`src/rtl/lcd_if_driver.sv`:
```
// -----------------------------------------------------------------------------
// lcd_if_driver
//
// Physical-side driver for an HD44780-style 16x2 character LCD. It runs the
// power-on initialisation sequence on its own, then accepts one RS/DATA byte
// per READY window from the display-mode mux and turns it into a timed LCD_E
// strobe cycle on the LCD pins.
//
// Ports:
//   CLK         system clock (same tick that paces the mode blocks)
//   RESET       asynchronous, active-high reset
//   RW_INPUT    0 = write request this cycle, 1 = no request
//   RS_INPUT    0 = instruction, 1 = character data
//   DATA_INPUT  instruction or character code
//   READY       driver accepts a request on the next rising edge
//   INIT_DONE   power-on sequence complete (sticky until reset)
//   LCD_E       LCD enable strobe
//   LCD_RS      LCD register select
//   LCD_RW      LCD read/write, held at 0 (write-only)
//   LCD_DATA    LCD data bus
//   DROP_CNT    (only with LCD_DROP_CNT_EN) saturating count of requests
//               that arrived while READY was low after initialisation
//
// Optional feature macro: LCD_DROP_CNT_EN
//
// Timing (defaults): a byte occupies SETUP, STROBE, WAIT and one IDLE cycle,
// so back-to-back accepts are four edges apart; clear/return-home stretch
// WAIT by one extra cycle. Zero-valued timing parameters behave as 1.
// -----------------------------------------------------------------------------
module lcd_if_driver #(
    parameter int INIT_WAIT     = 20,
    parameter int SETUP_CYCLES  = 1,
    parameter int E_HIGH_CYCLES = 1,
    parameter int CMD_WAIT      = 1,
    parameter int CLEAR_WAIT    = 2
) (
    input  logic       CLK,
    input  logic       RESET,
    input  logic       RW_INPUT,
    input  logic       RS_INPUT,
    input  logic [7:0] DATA_INPUT,
    output logic       READY,
    output logic       INIT_DONE,
    output logic       LCD_E,
    output logic       LCD_RS,
    output logic       LCD_RW,
`ifdef LCD_DROP_CNT_EN
    output logic [7:0] LCD_DATA,
    output logic [7:0] DROP_CNT
`else
    output logic [7:0] LCD_DATA
`endif
);

    // Effective cycle counts: a zero parameter is treated as one cycle.
    localparam int INIT_N  = (INIT_WAIT     < 1) ? 1 : INIT_WAIT;
    localparam int SETUP_N = (SETUP_CYCLES  < 1) ? 1 : SETUP_CYCLES;
    localparam int EHIGH_N = (E_HIGH_CYCLES < 1) ? 1 : E_HIGH_CYCLES;
    localparam int CMD_N   = (CMD_WAIT      < 1) ? 1 : CMD_WAIT;
    localparam int CLEAR_N = (CLEAR_WAIT    < 1) ? 1 : CLEAR_WAIT;

    // The shared phase counter must hold the largest terminal value.
    localparam int MAX_A = (INIT_N  > SETUP_N) ? INIT_N  : SETUP_N;
    localparam int MAX_B = (EHIGH_N > CMD_N)   ? EHIGH_N : CMD_N;
    localparam int MAX_C = (MAX_A   > MAX_B)   ? MAX_A   : MAX_B;
    localparam int MAX_P = (MAX_C   > CLEAR_N) ? MAX_C   : CLEAR_N;
    localparam int CNT_W = $clog2(MAX_P + 1);

    // PWR exits when the counter reaches INIT_N, so the first init command
    // is loaded exactly INIT_N edges after reset release; the other phases
    // exit on the last cycle of their window (N-1).
    localparam logic [CNT_W-1:0] INIT_LAST  = CNT_W'(INIT_N);
    localparam logic [CNT_W-1:0] SETUP_LAST = CNT_W'(SETUP_N - 1);
    localparam logic [CNT_W-1:0] EHIGH_LAST = CNT_W'(EHIGH_N - 1);
    localparam logic [CNT_W-1:0] CMD_LAST   = CNT_W'(CMD_N - 1);
    localparam logic [CNT_W-1:0] CLEAR_LAST = CNT_W'(CLEAR_N - 1);
    localparam logic [CNT_W-1:0] CNT_ZERO   = CNT_W'(0);
    localparam logic [CNT_W-1:0] CNT_ONE    = CNT_W'(1);

    typedef enum logic [2:0] {
        ST_PWR    = 3'd0,
        ST_SETUP  = 3'd1,
        ST_STROBE = 3'd2,
        ST_WAIT   = 3'd3,
        ST_IDLE   = 3'd4
    } state_t;

    state_t           state_r;
    logic [CNT_W-1:0] cnt_r;
    logic [1:0]       init_idx_r;
    logic             lcd_e_r;
    logic             lcd_rs_r;
    logic             lcd_rw_r;
    logic [7:0]       lcd_data_r;
    logic             ready_r;
    logic             init_done_r;
    logic [CNT_W-1:0] wait_last_s;

    // Power-on command table, all sent as instructions (RS=0).
    function automatic logic [7:0] init_cmd(input logic [1:0] idx);
        logic [7:0] cmd;
        case (idx)
            2'd0:    cmd = 8'h38;   // function set: 8-bit, 2 lines, 5x8
            2'd1:    cmd = 8'h0C;   // display on, cursor off
            2'd2:    cmd = 8'h06;   // entry mode: increment, no shift
            2'd3:    cmd = 8'h01;   // clear display
            default: cmd = 8'h38;
        endcase
        return cmd;
    endfunction

    // Clear (0x01) and return-home (0x02/0x03) are the slow instructions.
    function automatic logic needs_long_wait(input logic rs, input logic [7:0] data);
        logic long_wait;
        if (rs == 1'b0 && (data == 8'h01 || data[7:1] == 7'b0000001)) begin
            long_wait = 1'b1;
        end else begin
            long_wait = 1'b0;
        end
        return long_wait;
    endfunction

    // Post-strobe wait length chosen from the byte currently on the bus.
    always_comb begin
        wait_last_s = CMD_LAST;
        if (needs_long_wait(lcd_rs_r, lcd_data_r)) begin
            wait_last_s = CLEAR_LAST;
        end else begin
            wait_last_s = CMD_LAST;
        end
    end

    // Main sequencer: power-up delay, init table, accept/strobe cycle.
    always_ff @(posedge CLK or posedge RESET) begin
        if (RESET) begin
            state_r     <= ST_PWR;
            cnt_r       <= CNT_ZERO;
            init_idx_r  <= 2'd0;
            lcd_e_r     <= 1'b0;
            lcd_rs_r    <= 1'b0;
            lcd_rw_r    <= 1'b0;
            lcd_data_r  <= 8'h00;
            ready_r     <= 1'b0;
            init_done_r <= 1'b0;
        end else begin
            lcd_rw_r <= 1'b0;
            case (state_r)
                ST_PWR: begin
                    if (cnt_r == INIT_LAST) begin
                        cnt_r      <= CNT_ZERO;
                        init_idx_r <= 2'd0;
                        lcd_rs_r   <= 1'b0;
                        lcd_data_r <= init_cmd(2'd0);
                        state_r    <= ST_SETUP;
                    end else begin
                        cnt_r <= cnt_r + CNT_ONE;
                    end
                end

                ST_SETUP: begin
                    if (cnt_r == SETUP_LAST) begin
                        cnt_r   <= CNT_ZERO;
                        lcd_e_r <= 1'b1;
                        state_r <= ST_STROBE;
                    end else begin
                        cnt_r <= cnt_r + CNT_ONE;
                    end
                end

                ST_STROBE: begin
                    if (cnt_r == EHIGH_LAST) begin
                        cnt_r   <= CNT_ZERO;
                        lcd_e_r <= 1'b0;
                        state_r <= ST_WAIT;
                    end else begin
                        cnt_r <= cnt_r + CNT_ONE;
                    end
                end

                ST_WAIT: begin
                    if (cnt_r == wait_last_s) begin
                        cnt_r <= CNT_ZERO;
                        if (!init_done_r && init_idx_r != 2'd3) begin
                            // Still inside the init table: load the next command.
                            init_idx_r <= init_idx_r + 2'd1;
                            lcd_rs_r   <= 1'b0;
                            lcd_data_r <= init_cmd(init_idx_r + 2'd1);
                            state_r    <= ST_SETUP;
                        end else begin
                            // Last init command or a normal byte finished.
                            init_done_r <= 1'b1;
                            ready_r     <= 1'b1;
                            state_r     <= ST_IDLE;
                        end
                    end else begin
                        cnt_r <= cnt_r + CNT_ONE;
                    end
                end

                ST_IDLE: begin
                    if (ready_r && !RW_INPUT) begin
                        cnt_r      <= CNT_ZERO;
                        lcd_rs_r   <= RS_INPUT;
                        lcd_data_r <= DATA_INPUT;
                        ready_r    <= 1'b0;
                        state_r    <= ST_SETUP;
                    end else begin
                        ready_r <= init_done_r;
                    end
                end

                default: begin
                    state_r    <= ST_PWR;
                    cnt_r      <= CNT_ZERO;
                    init_idx_r <= 2'd0;
                    lcd_e_r    <= 1'b0;
                    ready_r    <= 1'b0;
                end
            endcase
        end
    end

`ifdef LCD_DROP_CNT_EN
    logic [7:0] drop_cnt_r;

    // Count requests refused after init because the driver was busy.
    always_ff @(posedge CLK or posedge RESET) begin
        if (RESET) begin
            drop_cnt_r <= 8'h00;
        end else if (!RW_INPUT && !ready_r && init_done_r && drop_cnt_r != 8'hFF) begin
            drop_cnt_r <= drop_cnt_r + 8'h01;
        end else begin
            drop_cnt_r <= drop_cnt_r;
        end
    end

    assign DROP_CNT = drop_cnt_r;
`endif

    assign READY     = ready_r;
    assign INIT_DONE = init_done_r;
    assign LCD_E     = lcd_e_r;
    assign LCD_RS    = lcd_rs_r;
    assign LCD_RW    = lcd_rw_r;
    assign LCD_DATA  = lcd_data_r;

endmodule

```
`config.mk`:
```
export PLATFORM = asap7
export DESIGN_NAME = lcd_if_driver
export DESIGN_NICKNAME = d
export VERILOG_FILES = /design/src/rtl/lcd_if_driver.sv
export SDC_FILE = /design/constraint.sdc
export NUM_CORES = 1
export LEC_CHECK = 0
export BUFFER_PORTS_ARGS = -buffer_cell BUFx2_ASAP7_75t_R
export CORE_ASPECT_RATIO = 1.25
export CORE_MARGIN = 0.5
export CORE_UTILIZATION = 52
export CORNER = WC
export CTS_BUF_LIST = BUFx16f_ASAP7_75t_R
export DETAILED_ROUTE_END_ITERATION = 12
export PLACE_DENSITY = 0.78
export SYNTH_ARGS = -nofsm -noshare
export SYNTH_HDL_FRONTEND = slang
export SYNTH_SLANG_ARGS = --single-unit
export TNS_END_PERCENT = 50
```
`constraint.sdc`:
```
# times in ps, capacitances in fF
create_clock -name CLK -period 440 [get_ports CLK]
set_clock_uncertainty 20 [all_clocks]
set_input_delay 88 -clock CLK [delete_from_list [all_inputs] [get_ports CLK]]
set_output_delay 88 -clock CLK [all_outputs]
set_load 0.5 [all_outputs]
```
`asap7_excerpts/config.mk`:
```
# Some lines of asap7/config.mk
# A value set with ?= is a default, which the design's own settings replace.
export DONT_USE_CELLS          = *x1p*_ASAP7* *xp*_ASAP7*
export DONT_USE_CELLS          += SDF* ICG*
export MIN_ROUTING_LAYER       ?= M2
export MIN_CLK_ROUTING_LAYER   ?= M4
export MAX_ROUTING_LAYER       ?= M7
```
`asap7_excerpts/tech.lef`:
```
# Some lines of asap7/lef/asap7_tech_1x_201209.lef
LAYER M2
  TYPE ROUTING ;
  DIRECTION HORIZONTAL ;
  WIDTH 0.018 ;
  PITCH 0.045 0.036 ;
END M2
LAYER M3
  TYPE ROUTING ;
  DIRECTION VERTICAL ;
  PITCH 0.036 ;
  WIDTH 0.018 ;
END M3
LAYER M4
  TYPE ROUTING ;
  DIRECTION HORIZONTAL ;
  PITCH 0.048 ;
  WIDTH 0.024 ;
END M4
LAYER M5
  TYPE ROUTING ;
  DIRECTION VERTICAL ;
  PITCH 0.048 ;
  WIDTH 0.024 ;
END M5
LAYER M6
  TYPE ROUTING ;
  DIRECTION HORIZONTAL ;
  PITCH 0.064 ;
  WIDTH 0.032 ;
END M6
LAYER M7
  TYPE ROUTING ;
  DIRECTION VERTICAL ;
  PITCH 0.064 ;
  WIDTH 0.032 ;
  TYPE ROUTING ;
  DIRECTION VERTICAL ;
END M7
# Some lines of asap7/lef/asap7sc7p5t_28_R_1x_220121a.lef
SITE asap7sc7p5t
  CLASS CORE ;
  SIZE 0.054 BY 0.270 ;
END asap7sc7p5t
```
`asap7_excerpts/setRC.tcl`:
```
# Some lines of asap7/setRC.tcl
# kohm/um and fF/um, for estimates until the routed wires are extracted.
set_layer_rc -layer M2 -resistance 4.62311E-02 -capacitance 1.84542E-01
set_layer_rc -layer M3 -resistance 3.63251E-02 -capacitance 1.53955E-01
set_layer_rc -layer M4 -resistance 2.03083E-02 -capacitance 1.89434E-01
set_layer_rc -layer M5 -resistance 1.93005E-02 -capacitance 1.71593E-01
set_layer_rc -layer M6 -resistance 1.18619E-02 -capacitance 1.76146E-01
set_layer_rc -layer M7 -resistance 1.25311E-02 -capacitance 1.47030E-01
set_wire_rc -signal -resistance 3.23151E-02 -capacitance 1.73323E-01
set_wire_rc -clock -resistance 5.13971E-02 -capacitance 1.44549E-01
```
`asap7_excerpts/cells.lib`:
```
/* Parts of the Liberty data used for synthesis and timing (excerpt, values as in the source). It
   holds, for a selection of cell families, the type with the most instances after synthesis of run
   1. Some cells of the worst setup path after synthesis of run 1 are included. Some of that path's
   arcs have their delay table, with only the index points near the path's slews and loads. Where
   several tables fit an arc's edges, the slowest sets its delay; tables that set no delay on this
   path are left out. Further tables are examples, with their first few index points only. All files
   have the units and conditions of the first. Other cells, attributes and tables are omitted. */
/* asap7/lib/NLDM/asap7sc7p5t_AO_RVT_SS_nldm_211120.lib.gz */
library (asap7sc7p5t_AO_RVT_SS_nldm_211120) {
  delay_model : table_lookup;
  capacitive_load_unit (1,ff);
  leakage_power_unit : "1pW";
  time_unit : "1ps";
  voltage_unit : "1V";
  nom_temperature : 100;
  nom_voltage : 0.63;
  operating_conditions (PVT_0P63V_100C) {
    process : 1;
    temperature : 100;
    voltage : 0.63;
  }
  lu_table_template (delay_template_7x7_x1) {
    variable_1 : input_net_transition;
    variable_2 : total_output_net_capacitance;
  }
  cell (AO21x1_ASAP7_75t_R) {
    area : 0.08748;
    leakage_power () {
      value : 1595.57;
    }
    pin (Y) {
      direction : output;
      function : "(A1 * A2) + (B)";
    }
    pin (A1) {
      direction : input;
      capacitance : 0.514506;
    }
    pin (A2) {
      direction : input;
      capacitance : 0.528252;
    }
    pin (B) {
      direction : input;
      capacitance : 0.529141;
    }
  }
  cell (AOI21x1_ASAP7_75t_R) {
    area : 0.11664;
    pin (Y) {
      direction : output;
      function : "(!A1 * !B) + (!A2 * !B)";
      timing () {
        related_pin : "B";
        timing_sense : negative_unate;
        timing_type : combinational;
        when : "(A1 * !A2)";
        cell_rise (delay_template_7x7_x1) {
          index_1 ("5, 10, 20");
          index_2 ("5.76, 11.52");
          values ( \
            "47.4111, 83.8864", \
            "48.9096, 85.3163", \
            "51.896, 88.2735" \
          );
        }
      }
    }
    pin (A1) {
      direction : input;
      capacitance : 1.02945;
    }
    pin (A2) {
      direction : input;
      capacitance : 0.885352;
    }
    pin (B) {
      direction : input;
      capacitance : 1.06635;
    }
  }
}
/* asap7/lib/NLDM/asap7sc7p5t_INVBUF_RVT_SS_nldm_220122.lib.gz */
library (asap7sc7p5t_INVBUF_RVT_SS_nldm_211120) {
  lu_table_template (delay_template_7x7_x1) {
    variable_1 : input_net_transition;
    variable_2 : total_output_net_capacitance;
  }
  cell (BUFx6f_ASAP7_75t_R) {
    area : 0.1458;
    pin (Y) {
      direction : output;
      function : "A";
      timing () {
        related_pin : "A";
        timing_sense : positive_unate;
        timing_type : combinational;
        cell_fall (delay_template_7x7_x1) {
          index_1 ("5, 10, 20, 40, 80");
          index_2 ("2.88, 5.76, 11.52, 23.04");
          values ( \
            "23.4347, 26.8166, 32.4494, 42.4492", \
            "25.3251, 28.6431, 34.2268, 44.2316", \
            "28.8082, 32.1925, 37.8381, 47.8333", \
            "35.6888, 39.0962, 44.7122, 54.6717", \
            "45.8207, 49.4843, 55.4354, 65.6246" \
          );
        }
      }
    }
    pin (A) {
      direction : input;
      capacitance : 1.11924;
    }
  }
  cell (INVx1_ASAP7_75t_R) {
    area : 0.04374;
    leakage_power () {
      value : 707.158;
    }
    pin (Y) {
      direction : output;
      function : "!A";
    }
    pin (A) {
      direction : input;
      capacitance : 0.578766;
    }
  }
}
/* asap7/lib/NLDM/asap7sc7p5t_OA_RVT_SS_nldm_211120.lib.gz */
library (asap7sc7p5t_OA_RVT_SS_nldm_211120) {
  lu_table_template (delay_template_7x7_x1) {
    variable_1 : input_net_transition;
    variable_2 : total_output_net_capacitance;
  }
  cell (OA21x2_ASAP7_75t_R) {
    area : 0.10206;
    leakage_power () {
      value : 2495.68;
    }
    pin (Y) {
      direction : output;
      function : "(A1 * B) + (A2 * B)";
      timing () {
        related_pin : "A2";
        timing_sense : positive_unate;
        timing_type : combinational;
        cell_rise (delay_template_7x7_x1) {
          index_1 ("40, 80, 160, 320");
          index_2 ("1.44, 2.88");
          values ( \
            "40.7443, 46.4653", \
            "50.5105, 56.3339", \
            "64.0367, 69.9439", \
            "82.2653, 89.0499" \
          );
        }
      }
    }
    pin (A1) {
      direction : input;
      capacitance : 0.513005;
    }
    pin (A2) {
      direction : input;
      capacitance : 0.542924;
    }
    pin (B) {
      direction : input;
      capacitance : 0.531608;
    }
  }
}
/* asap7/lib/NLDM/asap7sc7p5t_SEQ_RVT_SS_nldm_220123.lib */
library (asap7sc7p5t_SEQ_RVT_SS_nldm_220123) {
  lu_table_template (delay_template_7x7) {
    variable_1 : input_net_transition;
    variable_2 : total_output_net_capacitance;
  }
  power_lut_template (passive_power_template_7x1) {
    variable_1 : input_transition_time;
  }
  cell (DFFASRHQNx1_ASAP7_75t_R) {
    area : 0.37908;
    leakage_power () {
      value : 4004.39;
    }
    pin (QN) {
      direction : output;
      function : "IQN";
      timing () {
        related_pin : "CLK";
        timing_sense : non_unate;
        timing_type : rising_edge;
        cell_fall (delay_template_7x7) {
          index_1 ("5, 10, 20");
          index_2 ("0.72, 1.44");
          values ( \
            "80.3453, 89.6984", \
            "82.1774, 91.5516", \
            "85.879, 95.2297" \
          );
        }
      }
    }
    pin (CLK) {
      direction : input;
      capacitance : 0.433982;
      internal_power () {
        when : "(!D * !RESETN * !SETN * !QN)";
        rise_power (passive_power_template_7x1) {
          index_1 ("5, 10, 20");
          values ( \
            "0.212268, 0.210696, 0.208206" \
          );
        }
      }
    }
    pin (D) {
      direction : input;
      capacitance : 0.527811;
    }
    pin (RESETN) {
      direction : input;
      capacitance : 0.704025;
    }
    pin (SETN) {
      direction : input;
      capacitance : 1.02641;
    }
    ff (IQN,IQNN) {
      clear : "!SETN";
      clocked_on : "CLK";
      next_state : "!D";
      preset : "!RESETN";
    }
  }
}
/* asap7/lib/NLDM/asap7sc7p5t_SIMPLE_RVT_SS_nldm_211120.lib.gz */
library (asap7sc7p5t_SIMPLE_RVT_SS_nldm_211120) {
  lu_table_template (delay_template_7x7_x1) {
    variable_1 : input_net_transition;
    variable_2 : total_output_net_capacitance;
  }
  cell (AND3x2_ASAP7_75t_R) {
    area : 0.10206;
    pin (Y) {
      direction : output;
      function : "(A * B * C)";
      timing () {
        related_pin : "B";
        timing_sense : positive_unate;
        timing_type : combinational;
        cell_fall (delay_template_7x7_x1) {
          index_1 ("10, 20");
          index_2 ("1.44, 2.88, 5.76");
          values ( \
            "26.8736, 31.3107, 38.9814", \
            "30.6019, 35.0085, 42.6928" \
          );
        }
      }
    }
    pin (A) {
      direction : input;
      capacitance : 0.548068;
    }
    pin (B) {
      direction : input;
      capacitance : 0.509482;
    }
    pin (C) {
      direction : input;
      capacitance : 0.542222;
    }
  }
  cell (NAND2x1_ASAP7_75t_R) {
    area : 0.08748;
    leakage_power () {
      value : 1019.9;
    }
    pin (Y) {
      direction : output;
      function : "(!A) + (!B)";
    }
    pin (A) {
      direction : input;
      capacitance : 0.924899;
    }
    pin (B) {
      direction : input;
      capacitance : 0.924444;
    }
  }
  cell (OR4x1_ASAP7_75t_R) {
    area : 0.10206;
    pin (Y) {
      direction : output;
      function : "(A) + (B) + (C) + (D)";
      timing () {
        related_pin : "A";
        timing_sense : positive_unate;
        timing_type : combinational;
        cell_fall (delay_template_7x7_x1) {
          index_1 ("10, 20");
          index_2 ("0.72, 1.44, 2.88");
          values ( \
            "50.6596, 56.9817, 67.0799", \
            "52.3696, 58.6737, 68.78" \
          );
        }
      }
    }
    pin (A) {
      direction : input;
      capacitance : 0.553988;
    }
    pin (B) {
      direction : input;
      capacitance : 0.50988;
    }
    pin (C) {
      direction : input;
      capacitance : 0.505853;
    }
    pin (D) {
      direction : input;
      capacitance : 0.524946;
    }
  }
}
```
# Use of the excerpt's cells after synthesis of run 1
# lib_cell count total_area_um2
set synth_cell_usage {}
lappend synth_cell_usage {INVx1 25 1.094}
lappend synth_cell_usage {DFFASRHQNx1 22 8.340}
lappend synth_cell_usage {OA21x2 10 1.021}
lappend synth_cell_usage {AO21x1 10 0.875}
lappend synth_cell_usage {NAND2x1 10 0.875}
lappend synth_cell_usage {BUFx6f 7 1.021}
lappend synth_cell_usage {AOI21x1 2 0.233}
lappend synth_cell_usage {AND3x2 2 0.204}
lappend synth_cell_usage {OR4x1 2 0.204}
lappend synth_cell_usage {{types not in the excerpt (28)} 73 8.704}
lappend synth_cell_usage {{all cells} 163 22.570}

# Slew, load and delay along the worst setup path after synthesis of run 1
# Ideal clock, no wire load.
dict set report synth_launch {
  path_type {reg-to-reg}
  launch_clk_at_ps 0.0
}
# lib_cell arc edges input_slew_ps load_fF cell_delay_ps
set synth_arcs {}
lappend synth_arcs {DFFASRHQNx1 {CLK to QN} {rise to fall} 0.0 1.12 83.7}
lappend synth_arcs {BUFx6f {A to Y} {fall to fall} 40.5 6.83 40.3}
lappend synth_arcs {AND2x4 {A to Y} {fall to fall} 19.4 1.42 31.2}
lappend synth_arcs {AND3x2 {B to Y} {fall to fall} 11.6 1.12 26.5}
lappend synth_arcs {BUFx6f {A to Y} {fall to fall} 12.3 4.99 28.6}
lappend synth_arcs {OR4x1 {A to Y} {fall to fall} 15.7 1.12 55.1}
lappend synth_arcs {BUFx6f {A to Y} {fall to fall} 27.3 6.28 35.2}
lappend synth_arcs {AOI21x1 {B to Y} {fall to rise} 18.1 5.88 52.1}
lappend synth_arcs {OA21x2 {A2 to Y} {rise to rise} 95.3 0.53 49.4}
dict set report synth_capture {
  arrival_ps 402.0
  required_time_ps 385.2
  setup_slack_ps -16.8
}

==> run metrics, run 1 <==
post-route antenna net violation count 0; Placed Cells roughly 290; worst flop-to-flop path startpoint state_r[1]; reg-to-reg setup timing slack -13 ps; DP HPWL 365.5 microns; min Tclk post-route about 450 ps; global-route wire length before repair about 770 microns; share of cells above drive strength 1 around half; syn_area_per_cell 0.1385 sq um; biggest cell delay along the critical path 110 ps; leak pwr roughly 320 nW; I/O pins 25; Sinks on Clock Net 22; placed inst area between 20 and 30 sq um; root buf cell BUFx16f; outcome complete, but fails checks; vias in the first global route approximately 1,800; Reg2Reg Depth 6; Iter 0 DRT Violations 16; Layout Nets 254; GR Overflow Total 0; post-cts hold buffer count 0; final max-slew violation count 0; sequential share of the synthesized area ~37%; Hold/Removal Path Class input port to async pin; hold slack 56.62 ps; Critical Path Fanout Max 8; initial cell density of the core a little over half; via count approximately 1,800; die width 6.892 microns; CTS Buf Count 3; crit start category flip-flop; Synth Warn # 1; final hold violations 0; failing checks setup timing; PortBufs 23; crit path launch state_r[1]; DRC errors left 0; M3 WL post-DR approximately 250 microns; Yosys reg bits 22; Crit path required time between 400 and 500 ps; achievable frequency 2205 MHz; Final period util 103.1%; Post-Route Setup TNS -89.23 ps; gr usage total a little over a tenth; worst vdd ir between 0.006 and 0.007 V; WL per Instance between 1.5 and 2 microns; CTS tree built; Clock Latency Late Sink ~51 ps; row count 27; Area growth syn-to-layout 31.65%; die footprint ~58 sq um; Levels on crit path 6; M2 WL around 150 microns; Critical Path AT roughly 450 ps; fin area 29.71 sq um; worst slew pin tran 151.7 ps; htree depth 1; Core ar. roughly 43 sq um; CP Cell Sequence BUFx3 > NAND2x2 > AOI211x1 > OR4x1 > AOI21x1 > OA21x2; gpl congestion approximately 0.53; Finished Layout Cells 294; synth unique cells 37; DR vias/cell 6.180; Top delay family on crit path compound AO/OA/AOI/OAI gates; Buf/Inv on CP 1; Final WS setup -13.44 ps; Pwr Density approximately 14,000 nW/um^2; final core occ a little over two thirds; RSZ-0062 raised after global routing true; TritonRoute pass-1 iters 2; Cells after Synth between 150 and 200; # diodes 0; synthesized area approximately 23 sq um; largest net degree at the start of global routing 13; crit path kind flip-flop to flip-flop; Slew headroom between 50% and 60%; Reg clk slew, reported paths approximately 15 ps; worst reg2reg path endpoint LCD_DATA[5]; M4 WL between 40 and 50 microns; Fillers roughly 210; Setup Viol. Count Final 11; Chip Height 8.365 microns; Clock Tree Buf Depth 2; CP max-delay cell DFFASRHQNx1; crit path to LCD_DATA[5]; maxcap violations 0; Crit. End Element flip-flop; final WL roughly 460 microns
[where the power goes]
part	leakage, nW	total (W)	switching [W]	internal [W]
clock network	21.2	0.0000528	0.0000159	0.0000369
logic	243	0.000276	0.000125	0.000151
registers	50.9	0.0000845	0.0000154	0.0000691
[sequential cells by signal (all words and copies together) (netlist names)]
signal      count
LCD_DATA        8
cnt_r           5
state_r         3
init_idx_r      2
INIT_DONE       1
LCD_E           1
LCD_RS          1
READY           1
[layer usage]
| metal | track usage [%] | vias up | part of all wire (%) |
|---|---|---|---|
| M7 | 0 | - | 0 |
| M6 | 0 | 0 | 0 |
| M5 | 2.968 | 0 | 2.0 |
| M4 | 2.000 | 17 | 9.9 |
| M3 | 24.48 | 117 | 55 |
| M2 | 21.13 | 991 | 33 |
| M1 | - | 692 | - |
[cell type report]
class | instances | area, sq um | area share (%)
flip-flops and latches | 22 | 8.340 | 28.07
multi-input cells | 101 | 11.52 | 38.76
clock buffers | 3 | 0.9623 | 3.238
repair buffers | 65 | 5.103 | 17.17
inverters | 26 | 1.210 | 4.073
tie cells | 23 | 1.006 | 3.386
well taps | 54 | 1.575 | 5.299
[placed cells by master (no fill, tap or decap), types with 2 or more instances in the layout]
cell type	netlist	routed
OA211x2	2	2
NAND2x1	10	10
AOI21x1	2	2
AND2x2	6	6
NOR2x1	4	4
AO32x1	4	4
AO211x2	3	3
AND4x1	3	3
BUFx2	4	52
OA21x2	10	10
BUFx6f	7	3
AO21x1	10	9
BUFx3	0	10
XOR2x2	3	3
OR4x2	4	4
DFFASRHQNx1	22	22
TIEHIx1	1	22
BUFx16f	0	3
OR2x2	2	2
OR4x1	2	2
OAI21x1	7	7
AND3x1	3	3
OR5x2	2	2
INVx1	25	25
OR3x1	7	7
XNOR2x2	2	2
AND3x2	2	2
AO221x2	5	5
[repair_timing]
| action | CTS | global route |
|---|---|---|
| endpoints found under the setup margin | 10 | 12 |
| gates resized for setup | 6 | 1 |
| setup buffers | 2 | 3 |
| pin swaps | 12 | 5 |
[worst min-delay path by stage]
stage,to,slack (ps),start,cells past startpoint
after floorplan,INIT_DONE,67,INIT_DONE,1
after global placement,INIT_DONE,71,INIT_DONE,1
after detailed placement,INIT_DONE,73,INIT_DONE,1
after CTS,cnt_r[2],56,RESET,2
after global routing,cnt_r[2],59,RESET,2
final,cnt_r[2],57,RESET,2
[synthesized netlist by cell type, drive strengths merged]
cell type / count / area share (%)
INV: 26 / 5.4
DFFASRHQN: 22 / 37
BUF: 12 / 6.3
NAND2: 11 / 4.5
AO21: 10 / 3.9
OA21: 10 / 4.5
AND2: 7 / 3.0
OAI21: 7 / 3.6
OR3: 7 / 2.7
AND3: 6 / 3.0
OR4: 6 / 3.0
AO221: 5 / 3.6
AND4: 4 / 1.9
AO32: 4 / 2.1
NOR2: 4 / 1.6
AO211: 3 / 3.1
XOR2: 3 / 2.1
AOI21: 2 / 1.0
OA211: 2 / 1.0
OR2: 2 / 0.78
OR5: 2 / 1.2
XNOR2: 2 / 1.4
AO22: 1 / 0.58
AO31: 1 / 1.0
AOI211: 1 / 0.78
NAND3: 1 / 0.71
TIEHI: 1 / 0.19
TIELO: 1 / 0.19
[through the flow]
step	setup WS, ps	total power [W]
after floorplan	-16.83	0.0002857
after global placement	-7.970	0.0003439
after detailed placement	-14.55	0.0003483
after CTS	-10.04	0.0004094
after global routing	-23.12	0.0004281
final	-13.44	0.0004138
[worst reg2reg max path, stage by stage (launching register included)]
cell         delay [ps]
DFFASRHQNx1         110
BUFx3                47
NAND2x2              21
AOI211x1             23
OR4x1                87
AOI21x1              63
OA21x2               51
[cells by family (layout without fill, tap and decap cells)]
group / count (synthesis) / count (layout) / synth area share [%]
AO/OA/AOI/OAI: 46 / 46 / 25.19
XOR/XNOR: 5 / 5 / 3.553
other: 2 / 23 / 0.3876
buffers and inverters: 38 / 94 / 11.69
flip-flops: 22 / 22 / 36.95
AND/OR/NAND/NOR: 50 / 50 / 22.22
(Power assumes the default switching activity.)
==> run 2: changes to the inputs <==
--- a/config.mk
+++ b/config.mk
@@ -13,6 +13,7 @@
 export CTS_BUF_LIST = BUFx16f_ASAP7_75t_R
 export DETAILED_ROUTE_END_ITERATION = 12
 export PLACE_DENSITY = 0.78
+export RECOVER_POWER = 50
 export SYNTH_ARGS = -nofsm -noshare
 export SYNTH_HDL_FRONTEND = slang
 export SYNTH_SLANG_ARGS = --single-unit
==> run metrics, run 2 (synthesized netlist as in run 1, its figures left out) <==
outcome complete, but fails checks; failing checks setup timing; Clock Latency Late Sink 51 ps (about the same); vias in the first global route 1,794 (unchanged); reg-to-reg setup timing slack -13 ps (about the same); CTS Buf Count 3 (unchanged); Area growth syn-to-layout 31.59% (about the same); CP max-delay cell DFFASRHQNx1; DP HPWL 365.5 microns (unchanged); die width 6.892 microns (unchanged); leak pwr 314.7 nW (-0.15%); WL per Instance 1.551 microns (unchanged); post-route antenna net violation count 0 (unchanged); pre-CTS setup slack -14.55 ps (unchanged); die footprint 57.65 sq um (unchanged); Layout Nets 254 (unchanged); DRC errors left 0 (unchanged); CP Cell Sequence BUFx3 > NAND2x2 > AOI211x1 > OR4x1 > AOI21x1 > OA21x2; Placed Cells 286 (unchanged); Core ar. 42.52 sq um (unchanged); global-route wire length before repair 766 microns (unchanged); Hold/Removal Path Class input port to async pin; final max-slew violation count 0 (unchanged); Fillers 214 (+0.47%); Pwr Density 13,930 nW/um^2 (about the same); htree depth 1 (unchanged); M2 WL 152 microns (unchanged); most frequent cells in the layout 53 x BUFx2, 25 x INVx1, 22 x DFFASRHQNx1, 22 x TIEHIx1; M4 WL 45 microns (unchanged); initial cell density of the core 53.09% (unchanged); Finished Layout Cells 294 (unchanged); achievable frequency 2205 MHz (unchanged); root buf cell BUFx16f; maxcap violations 0 (unchanged); Critical Path AT 452 ps (about the same); Chip Height 8.365 microns (unchanged); CTS tree built; share of cells above drive strength 1 48.33% (unchanged); I/O pins 25 (unchanged); hold slack 56.33 ps (-0.2871 ps); largest net degree at the start of global routing 13 (unchanged); Final WS setup -13.44 ps (unchanged); gr usage total 10.51% (unchanged); Final period util 103.1% (unchanged); DR vias/cell 6.180 (unchanged); crit path kind flip-flop to flip-flop; fin area 29.70 sq um (about the same); Iter 0 DRT Violations 16 (unchanged); # diodes 0 (unchanged); crit start category flip-flop; min Tclk post-route 453.4 ps (unchanged); Clock Tree Buf Depth 2 (unchanged); biggest cell delay along the critical path 110 ps (about the same); placed inst area 28.29 sq um (unchanged); Critical Path Fanout Max 8 (unchanged); worst vdd ir 0.006332 V (about the same); Setup Viol. Count Final 11 (unchanged); final hold violations 0 (unchanged); Slew headroom 52.98% (+0.39 points); Crit. End Element flip-flop; post-cts hold buffer count 0 (unchanged); M3 WL post-DR 250 microns (unchanged); PortBufs 23 (unchanged); Reg clk slew, reported paths 15 ps (about the same); Sinks on Clock Net 22 (unchanged); GR Overflow Total 0 (unchanged); commonest non-fill, non-tap cell in the layout BUFx2; TritonRoute pass-1 iters 2 (unchanged); RSZ-0062 raised after global routing true; worst slew pin tran 150.5 ps (-1.245 ps); max FFs per register 8 (unchanged); Crit path required time 439 ps (about the same); gpl congestion 0.5267 (unchanged); final WL 456 microns (unchanged); Final Power 0.0004138 W (about the same); row count 27 (unchanged); via count 1,817 (unchanged)
run 2: metal layers:
| metal | share of wire (%) | vias up | track usage, % |
|---|---|---|---|
| M7 | 0 | - | 0 |
| M6 | 0 | 0 | 0 |
| M5 | 2.0 | 0 | 2.968 |
| M4 | 9.9 | 17 | 2.000 |
| M3 | 55 | 117 | 24.48 |
| M2 | 33 | 991 | 21.13 |
| M1 | - | 692 | - |
run 2: path summary, 6_finish.rpt:
path,startpoint,to,cells after the start
min reg2reg,INIT_DONE,INIT_DONE,1
max reg2reg,state_r[1],LCD_DATA[5],6
max in group asynchronous,RESET,LCD_DATA[2],3
max,state_r[1],LCD_DATA[5],6
min,RESET,cnt_r[2],2
min in group CLK,DATA_INPUT[6],LCD_DATA[6],4
run 2: report_power, final:
part | switching [W] | internal [W] | total [W] | leakage (nW)
Combinational | 0.000125 | 0.000151 | 0.000276 | 243
Clock | 0.0000159 | 0.0000369 | 0.0000528 | 21.2
Sequential | 0.0000154 | 0.0000691 | 0.0000845 | 50.9
Total | 0.000156 | 0.000257 | 0.000414 | 315
run 2: worst max-delay path, delay by kind of cell, from the launching register on:
family	cells	cell delay (ps)
buffers and inverters	1	47
flip-flops	1	110
AO/OA/AOI/OAI	3	136
AND/OR/NAND/NOR	2	107
run 2: final cells by class:
type                            count  area [sq um]  share of cell area, %
Clock buffer                        3        0.9623                  3.240
Timing Repair Buffer               65         5.088                  17.13
Multi-Input combinational cell    101         11.52                  38.78
Tie cell                           23         1.006                  3.387
Sequential cell                    22         8.340                  28.08
Tap cell                           54         1.575                  5.302
Inverter                           26         1.210                  4.075
run 2: repair_timing:
action                                  4_1_cts  5_1_grt
endpoints found under the setup margin       10       12
setup buffers                                 2        3
pin swaps                                    12        5
resized for setup                             6        1
run 2: metrics by stage:
step | TNS (ps) | utilization (%)
6_report | -89.23 | 69.86
5_1_grt | -212.1 | 69.86
4_1_cts | -74.19 | 69.34
3_5_place_dp | -109.3 | 66.53
3_3_place_gp | -39.39 | 66.53
2_1_floorplan | -126.7 | -
==> run 3: changes to the inputs <==
--- a/config.mk
+++ b/config.mk
@@ -8,11 +8,11 @@
 export BUFFER_PORTS_ARGS = -buffer_cell BUFx2_ASAP7_75t_R
 export CORE_ASPECT_RATIO = 1.25
 export CORE_MARGIN = 0.5
-export CORE_UTILIZATION = 52
+export CORE_UTILIZATION = 57
 export CORNER = WC
 export CTS_BUF_LIST = BUFx16f_ASAP7_75t_R
 export DETAILED_ROUTE_END_ITERATION = 12
-export PLACE_DENSITY = 0.78
+export PLACE_DENSITY = 0.81
 export RECOVER_POWER = 50
 export SYNTH_ARGS = -nofsm -noshare
 export SYNTH_HDL_FRONTEND = slang
==> constraint.sdc (replaced) <==
# times in ps, capacitances in fF
create_clock -name CLK -period 485 [get_ports CLK]
set_clock_uncertainty 20 [all_clocks]
set_input_delay 97 -clock CLK [delete_from_list [all_inputs] [get_ports CLK]]
set_output_delay 97 -clock CLK [all_outputs]
set_load 0.5 [all_outputs]
==> run metrics, run 3 (synthesized netlist as in run 1, its figures left out) <==
max FFs per register 8 (unchanged); reg-to-reg setup timing slack 15 ps (+28 ps); TritonRoute pass-1 iters 3 (+1); routing usage on M4 2.024% (+0.024 points); row count 25 (-7.4%); outcome finished, final reports clean; root buf cell BUFx16f; Core ar. 37.54 sq um (-12%); DP HPWL 333.7 microns (-8.7%); initial cell density of the core 60.12% (+7.0 points); I/O pins 25 (unchanged); WL per Instance 1.571 microns (+1.3%); M4 WL 39 microns (-13%); Final WS setup 15.03 ps (+28.47 ps); CTS Buf Count 3 (unchanged); DR vias/cell 6.293 (+1.8%); worst vdd ir 0.007885 V (+25%); RSZ-0062 raised after global routing false; htree depth 1 (unchanged); maxcap violations 0 (unchanged); Clock Latency Late Sink 51 ps (about the same); global-route wire length before repair 710 microns (-7.3%); Sinks on Clock Net 22 (unchanged); worst slew pin tran 149.9 ps (-0.5251 ps); GR Overflow Total 0 (unchanged); M3 WL post-DR 228 microns (-8.8%); commonest non-fill, non-tap cell in the layout BUFx2; Finished Layout Cells 266 (-9.5%); crit path kind flip-flop to flip-flop; Hold/Removal Path Class input port to async pin; Reg clk slew, reported paths 14 ps (about the same); final WL 418 microns (-8.3%); M3 GRT Util 22.72% (-1.8 points); Crit. End Element flip-flop; largest net degree at the start of global routing 15 (+2); Pwr Density 12,280 nW/um^2 (-12%); min Tclk post-route 470.0 ps (+16.53 ps); M2 WL 136 microns (-11%); CTS tree built; Most Crowded Layer GR M3; PortBufs 23 (unchanged); achievable frequency 2128 MHz (-3.5%); Chip Height 8.035 microns (-3.9%); gr usage total 10.35% (-0.16 points); final hold violations 0 (unchanged); Clock Tree Buf Depth 2 (unchanged); Final period util 96.90% (-6.2 points); Crit path required time 483 ps (+45 ps); crit start category flip-flop; post-route antenna net violation count 0 (unchanged); most frequent cells in the layout 38 x BUFx2, 25 x INVx1, 22 x DFFASRHQNx1, 22 x TIEHIx1; grt M2 use 22.12% (+0.99 points); # diodes 0 (unchanged); Setup Viol. Count Final 0 (-11); leak pwr 279.8 nW (-11%); Area growth syn-to-layout 22.74%; Slew headroom 53.15% (+0.16 points); final max-slew violation count 0 (unchanged); vias in the first global route 1,600 (-11%); Iter 0 DRT Violations 32 (+16); Critical Path Fanout Max 8 (unchanged); via count 1,674 (-7.9%); die width 6.628 microns (-3.8%); Critical Path AT 468 ps (+16 ps); Placed Cells 261 (-8.7%); gpl congestion 0.5041 (-4.3%); Layout Nets 230 (-9.4%); die footprint 53.26 sq um (-7.6%); pre-CTS setup slack -1.644 ps (+12.91 ps); DRC errors left 0 (unchanged); share of cells above drive strength 1 43.06% (-5.3 points)
## run 3: routing by layer
layer	vias to the layer above	share of wire [%]
M2	893	33
M3	119	55
M4	18	9.3
M7	-	0
M5	0	3.3
M1	644	-
M6	0	0
## run 3: worst max-delay path: stages (launching register included)
cell and delay [ps]:
DFFASRHQNx1 109, BUFx2 48, NAND2x2 24, AOI211x1 35, OR4x2 100, AOI21x1 53
OA21x2 47
## run 3: layout make-up
type | instances | area (sq um)
clock buffer | 3 | 0.9623
fill | 177 | 9.842
inverter | 26 | 1.210
multi-input combinational | 101 | 11.58
sequential | 22 | 8.340
tap | 50 | 1.458
tie | 23 | 1.006
timing repair buffer | 41 | 3.149
## run 3: stage by stage
| stage | instance area [sq um] | util (%) | setup TNS (ps) | hold slack, ps | total power (W) |
|---|---|---|---|---|---|
| 2_1_floorplan | 23.49 | - | 0 | 66.68 | 0.0002592 |
| 3_3_place_gp | 26.43 | 70.41 | 0 | 71.58 | 0.0002819 |
| 3_5_place_dp | 26.43 | 70.41 | -2.961 | 72.34 | 0.0002848 |
| 4_1_cts | 27.63 | 73.59 | 0 | 65.47 | 0.0003385 |
| 5_1_grt | 27.70 | 73.79 | 0 | 70.24 | 0.0003520 |
| 6_report | 27.70 | 73.79 | 0 | 64.67 | 0.0003403 |
## run 3: final timing paths
kind                            start            end  depth (start not counted)
max                        state_r[0]    LCD_DATA[1]                          6
min                             RESET       cnt_r[1]                          2
max reg2reg                state_r[0]    LCD_DATA[1]                          6
min reg2reg                 INIT_DONE      INIT_DONE                          1
max in group asynchronous       RESET  init_idx_r[1]                          3
min in group CLK            INIT_DONE      INIT_DONE                          1
## run 3: report_power, final
group | switching [W] | internal [W]
registers | 0.0000164 | 0.0000627
logic | 0.000103 | 0.000111
clock network | 0.0000141 | 0.0000334
total | 0.000133 | 0.000207
## run 3: timing repair
item                       4_1_cts  5_1_grt
hold buffers                     0        0
setup endpoints to repair        8       10
setup buffers                    2        0
resized for setup                1        2
pin swaps                        1        0
